**config.mk**
```make
export PLATFORM = ihp-sg13g2
export DESIGN_NAME = shift_rotate_seq
export DESIGN_NICKNAME = d
export VERILOG_FILES = /design/src/rtl/srseq_pkg.sv /design/src/rtl/srseq_step_counter.sv /design/src/rtl/shift_rotate_seq.sv
export SDC_FILE = /design/constraint.sdc
export NUM_CORES = 1
export LEC_CHECK = 0
export BUFFER_PORTS_ARGS = -buffer_cell sg13g2_buf_2
export CAP_MARGIN = 20
export CELL_PAD_IN_SITES_DETAIL_PLACEMENT = 0
export CELL_PAD_IN_SITES_GLOBAL_PLACEMENT = 2
export CORE_MARGIN = 18
export CORE_UTILIZATION = 25
export CTS_BUF_LIST = sg13g2_buf_2
export CTS_CLUSTER_DIAMETER = 150
export DETAILED_ROUTE_END_ITERATION = 7
export PLACE_DENSITY_LB_ADDON = 0.1
export REMOVE_ABC_BUFFERS = 1
export SLEW_MARGIN = 20
export SYNTH_ARGS = -nofsm -noshare
export SYNTH_HDL_FRONTEND = slang
export SYNTH_HIERARCHICAL = 1
export SYNTH_SLANG_ARGS = --single-unit
```
**constraint.sdc**
```tcl
create_clock -name CLK -period 1 [get_ports CLK]
set_input_delay 0.05 -clock CLK [delete_from_list [all_inputs] [get_ports CLK]]
set_output_delay 0.05 -clock CLK [all_outputs]
set_load 0.005 [all_outputs]
```
**src/rtl/srseq_pkg.sv**
```systemverilog
// Shared encodings and default sizes for the shift/rotate sequencer.
// Used by shift_rotate_seq and srseq_step_counter.
package srseq_pkg;

  localparam int DEF_WIDTH  = 4;
  localparam int DEF_STEP_W = 4;

  typedef enum logic [1:0] {
    OP_CLEAR    = 2'b00,
    OP_SET      = 2'b01,
    OP_SHIFT_IN = 2'b10,
    OP_JOHNSON  = 2'b11
  } op_e;

  typedef enum logic [1:0] {
    ST_IDLE = 2'b00,
    ST_RUN  = 2'b01,
    ST_DONE = 2'b10
  } state_e;

endpackage

```
**src/rtl/srseq_step_counter.sv**
```systemverilog
// Remaining-step counter for the sequencer: loads on accept, counts down
// while running, flags the final step. Falling-edge clocked, async CLR.
module srseq_step_counter #(
  parameter int STEP_W = srseq_pkg::DEF_STEP_W
) (
  input  logic              CLK,
  input  logic              CLR,
  input  logic              load,
  input  logic [STEP_W-1:0] load_val,
  input  logic              dec,
  output logic [STEP_W-1:0] cnt,
  output logic              last
);

  // NOTE: sequential state uses non-blocking assignments so every register
  // samples the pre-edge values of its neighbours.
  always_ff @(negedge CLK or posedge CLR) begin
    if (CLR) begin
      cnt <= '0;
    end else if (load) begin
      cnt <= load_val;
    end else if (dec && (cnt != '0)) begin
      cnt <= cnt - 1'b1;
    end
  end

  assign last = (cnt == STEP_W'(1));

endmodule

```
**src/rtl/shift_rotate_seq.sv**
```systemverilog
// Command-driven shift/rotate register sequencer (clear, set, serial shift-in,
// Johnson rotate). Optional abort input/aborted flag under SRSEQ_ABORT_EN.
module shift_rotate_seq
  import srseq_pkg::*;
#(
  parameter int WIDTH  = DEF_WIDTH,
  parameter int STEP_W = DEF_STEP_W
) (
  input  logic              CLK,
  input  logic              CLR,
  input  logic              cmd_valid,
  output logic              cmd_ready,
  input  logic [1:0]        cmd_op,
  input  logic [STEP_W-1:0] cmd_steps,
  input  logic [WIDTH-1:0]  cmd_data,
  output logic [WIDTH-1:0]  q,
`ifdef SRSEQ_ABORT_EN
  input  logic              abort,
  output logic              aborted,
`endif
  output logic              busy,
  output logic              done
);

  state_e             state, state_nxt;
  op_e                op_q;
  op_e                cmd_op_e;
  logic [WIDTH-1:0]   dreg;
  logic [STEP_W-1:0]  cnt;
  logic               last;
  logic               accept;
  logic               run_step;
  logic               abort_hit;
  logic               sin;

  assign cmd_op_e = op_e'(cmd_op);

`ifdef SRSEQ_ABORT_EN
  assign abort_hit = abort;
`else
  assign abort_hit = 1'b0;
`endif

  srseq_step_counter #(.STEP_W(STEP_W)) u_step_counter (
    .CLK      (CLK),
    .CLR      (CLR),
    .load     (accept),
    .load_val (cmd_steps),
    .dec      (run_step),
    .cnt      (cnt),
    .last     (last)
  );

  // NOTE: every signal written here gets a default first, so no path can
  // leave one unassigned and infer a latch.
  always_comb begin
    state_nxt = state;
    accept    = 1'b0;
    run_step  = 1'b0;
    case (state)
      ST_IDLE: begin
        if (cmd_valid && cmd_ready) begin
          accept = 1'b1;
          if ((cmd_op_e == OP_CLEAR) || (cmd_op_e == OP_SET) || (cmd_steps == '0))
            state_nxt = ST_DONE;
          else
            state_nxt = ST_RUN;
        end
      end
      ST_RUN: begin
        if (abort_hit) begin
          state_nxt = ST_DONE;
        end else begin
          run_step = 1'b1;
          if (last) state_nxt = ST_DONE;
        end
      end
      ST_DONE: state_nxt = ST_IDLE;
      default: state_nxt = ST_IDLE;
    endcase
  end

  // Shift-in feeds the latched word MSB first; Johnson feeds back inverted MSB.
  assign sin = (op_q == OP_SHIFT_IN) ? dreg[WIDTH-1] : ~q[WIDTH-1];

  always_ff @(negedge CLK or posedge CLR) begin
    if (CLR) begin
      state <= ST_IDLE;
      op_q  <= OP_CLEAR;
      dreg  <= '0;
      q     <= '0;
    end else begin
      state <= state_nxt;
      if (accept) begin
        op_q <= cmd_op_e;
        dreg <= cmd_data;
        if (cmd_op_e == OP_CLEAR)
          q <= '0;
        else if (cmd_op_e == OP_SET)
          q <= '1;
      end else if (run_step) begin
        q <= {q[WIDTH-2:0], sin};
        if (op_q == OP_SHIFT_IN)
          dreg <= {dreg[WIDTH-2:0], dreg[WIDTH-1]};
      end
    end
  end

`ifdef SRSEQ_ABORT_EN
  // Set only by an abort in RUN, so it is high exactly during that DONE cycle.
  always_ff @(negedge CLK or posedge CLR) begin
    if (CLR)
      aborted <= 1'b0;
    else
      aborted <= (state == ST_RUN) && abort;
  end
`endif

  assign cmd_ready = (state == ST_IDLE) && !CLR;
  assign busy      = (state != ST_IDLE);
  assign done      = (state == ST_DONE);

endmodule

```
==> metrics.json <==
{
  "run_status": "finished with violations",
  "failed_checks": "negative setup slack",
  "worst_hold_check_path_type": "reg2reg",
  "synth_flop_cell": "sg13g2_dfrbpq_1",
  "die_w_um": 112.9,
  "dr_wl_metal4_um": 6,
  "gp_congestion": 0.4575,
  "synth_compound_gate_area_share_pct": 11.66,
  "crit_required_ps": 950,
  "final_antenna_net_count": 0,
  "largest_net_degree_at_the_start_of_global_routing": 8,
  "tns_setup_ps": -1095,
  "number_of_max_fanout_violations_in_the_final_report": 0,
  "top_cell_type_s_share_of_synthesized_area_pct": 53.08,
  "top_library_cells_by_usage_in_the_layout_fill_and_taps_aside": "sg13g2_buf_2, sg13g2_inv_1, sg13g2_buf_1, sg13g2_dfrbpq_1, sg13g2_o21ai_1",
  "cts_hold_buffers": 0,
  "r2r_slack_ps": 50,
  "placed_area_mm2": 0.001798,
  "cp-end-kind": "output pin",
  "slew_violations": 0,
  "ys_warn_count": 4,
  "number_of_different_library_cells_in_the_post_synthesis_netlist": 22,
  "cts_sinks": 16,
  "timing.max_cap.violations": 0,
  "layout.cells.most_common": "sg13g2_buf_2",
  "post_synth_inst_count": 85,
  "floorplan.initialDensity_pct": 25.60,
  "htree_num_levels": 2,
  "rsz0062_at_grt": "true",
  "clk_pin_slew_worst_paths_ps": 30,
  "routed.top_layer": "Metal4",
  "wire_length_of_the_first_global_routing_pass_mm": 4.636,
  "power-per-cell-area_mw_per_mm2": 1236,
  "arr_time_crit_path_ps": 1160,
  "overflow_after_grt": 0,
  "wirelength_mm": 3.005,
  "skew_ps": 7.722,
  "synth_simple_gate_area_share_pct": 21.13,
  "yosysTopAreaCell": "sg13g2_dfrbpq_1",
  "well_taps": 0,
  "via_count": 752,
  "pre_cts_ws_ps": -279.0,
  "grt_antenna_before_repair": 0,
  "boundaryPins": 20,
  "num_antenna_cells": 0,
  "height_of_the_chip_um": 112.9,
  "critPathMaxFanout": 3,
  "seq_area_frac_synth_pct": 53.08,
  "design_area_mm2": 0.002101,
  "wl_per_cell_um": 20.30,
  "clock_latency_ps": 220,
  "synthesis.area_mm2": 0.001477,
  "layout-area-overhead-vs-synth_pct": 42.26,
  "die_footprint_mm2": 0.01274,
  "final-setup-viol-count": 19,
  "longest_clk_path_bufs": 2,
  "layout-drive-gt1-share_pct": 31.76,
  "cts-root-buf": "sg13g2_buf_2",
  "p_leak_nw": 237.1,
  "timing.final.ws_setup_ps": -208.1,
  "metal2Wirelength_mm": 1.663,
  "crit_type": "reg2out",
  "worst-slew-pin-transition_ps": 209.0,
  "numCtsBuffers": 5,
  "synth_area_per_cell_um2": 17.38,
  "worst_ir_drop_vdd_uv": 9267,
  "metal3RoutedLength_mm": 1.335,
  "p_total_mw": 2.598,
  "core_region_area_mm2": 0.005770,
  "fin_nets": 163,
  "drt_pre_antenna_iters": 4,
  "yosys-top-cells-area": "sg13g2_dfrbpq_1, sg13g2_mux2_1, sg13g2_o21ai_1, sg13g2_inv_1, sg13g2_a221oi_1",
  "route.detailed.vias_per_inst": 5.081,
  "combinational_family_with_the_most_area_after_synthesis": "simple AND/OR/NAND/NOR gates",
  "drc_errors": 0,
  "placed_cells": 122,
  "tritoncts": "built",
  "hold_viol_final": 0,
  "stdcell_count": 148,
  "dp_hpwl_mm": 2.260,
  "synthXorXnorAreaFrac_pct": 0,
  "detail_route.iter0.violations": 26,
  "timing.critical_path.from_type": "register",
  "post_synth_mux_area_share_pct": 8.600,
  "placement_rows": 20,
  "io_buffer_count": 19,
  "synth.ff_latch_count": 16,
  "max-slew-margin-rel_pct": 91.67,
  "gr-usage-all-layers_pct": 3.534,
  "via_count_of_the_first_global_routing_pass": 793
}
## registers in the layout (all words and copies together) (netlist names)
| signal | count |
|---|---|
| op_q | 2 |
| u_step_counter/cnt | 4 |
| dreg | 4 |
| q | 4 |
| state | 2 |
## critical path, stage by stage, from the launching register on
cell and delay, ps:
sg13g2_dfrbpq_1 170, sg13g2_or2_1 130, sg13g2_nor2_1 60, sg13g2_buf_2 80
## final cells by class
type / instances / area [µm²]
Inverter: 10 / 63.50
Timing Repair Buffer: 45 / 475.4
Clock buffer: 5 / 45.36
Sequential cell: 16 / 785.6
Fill cell: 398 / 3669
Clock inverter: 16 / 87.09
Multi-Input combinational cell: 56 / 644.1
## stage by stage
step / util (%) / hold slack (ps)
finish: 36.42 / 293.9
global route: 36.42 / 312.1
CTS: 35.66 / 293.8
detailed placement: 31.16 / 286.4
global placement: 31.16 / 284.1
floorplan: - / 127.2
## cell usage after synthesis (all sizes together) (2+ instances only)
cell	instances
nor2	5
nor3	2
a221oi	4
a22oi	3
nand2	7
mux2	7
nor2b	2
or2	4
o21ai	8
inv	12
nand2b	6
nand3	3
dfrbpq	16
## final timing paths
path                          start         to  cells after the start
setup / recovery           state[1]  cmd_ready                      3
hold / removal              dreg[2]    dreg[2]                      2
setup reg to reg           state[1]    op_q[0]                      6
hold reg to reg             dreg[2]    dreg[2]                      2
max in group asynchronous       CLR       q[1]                      4
min in group asynchronous       CLR   state[0]                      3
## cell families (layout without fill, tap and decap cells)
logic type / after synthesis / after routing
AO/OA/AOI/OAI: 16 / 16
AND/OR/NAND/NOR: 33 / 33
flip-flops: 16 / 16
multiplexers: 7 / 7
buffers and inverters: 13 / 76
## report_power, final
group          switching [mW]  internal (mW)
sequential              0.122           1.27
combinational           0.354          0.474
clock                   0.229          0.149
total                   0.705           1.89
## layer usage
| metal | vias up | track usage, % |
|---|---|---|
| Metal5 | - | 0 |
| Metal4 | 0 | 0 |
| Metal3 | 2 | 5.583 |
| Metal2 | 317 | 8.972 |
| Metal1 | 433 | - |
## repair_timing
action,CTS,global route
setup buffers,5,4
gates resized for setup,13,8
setup endpoints to repair,21,23
pin swaps,8,8
Power figures use the tool's default switching activity.
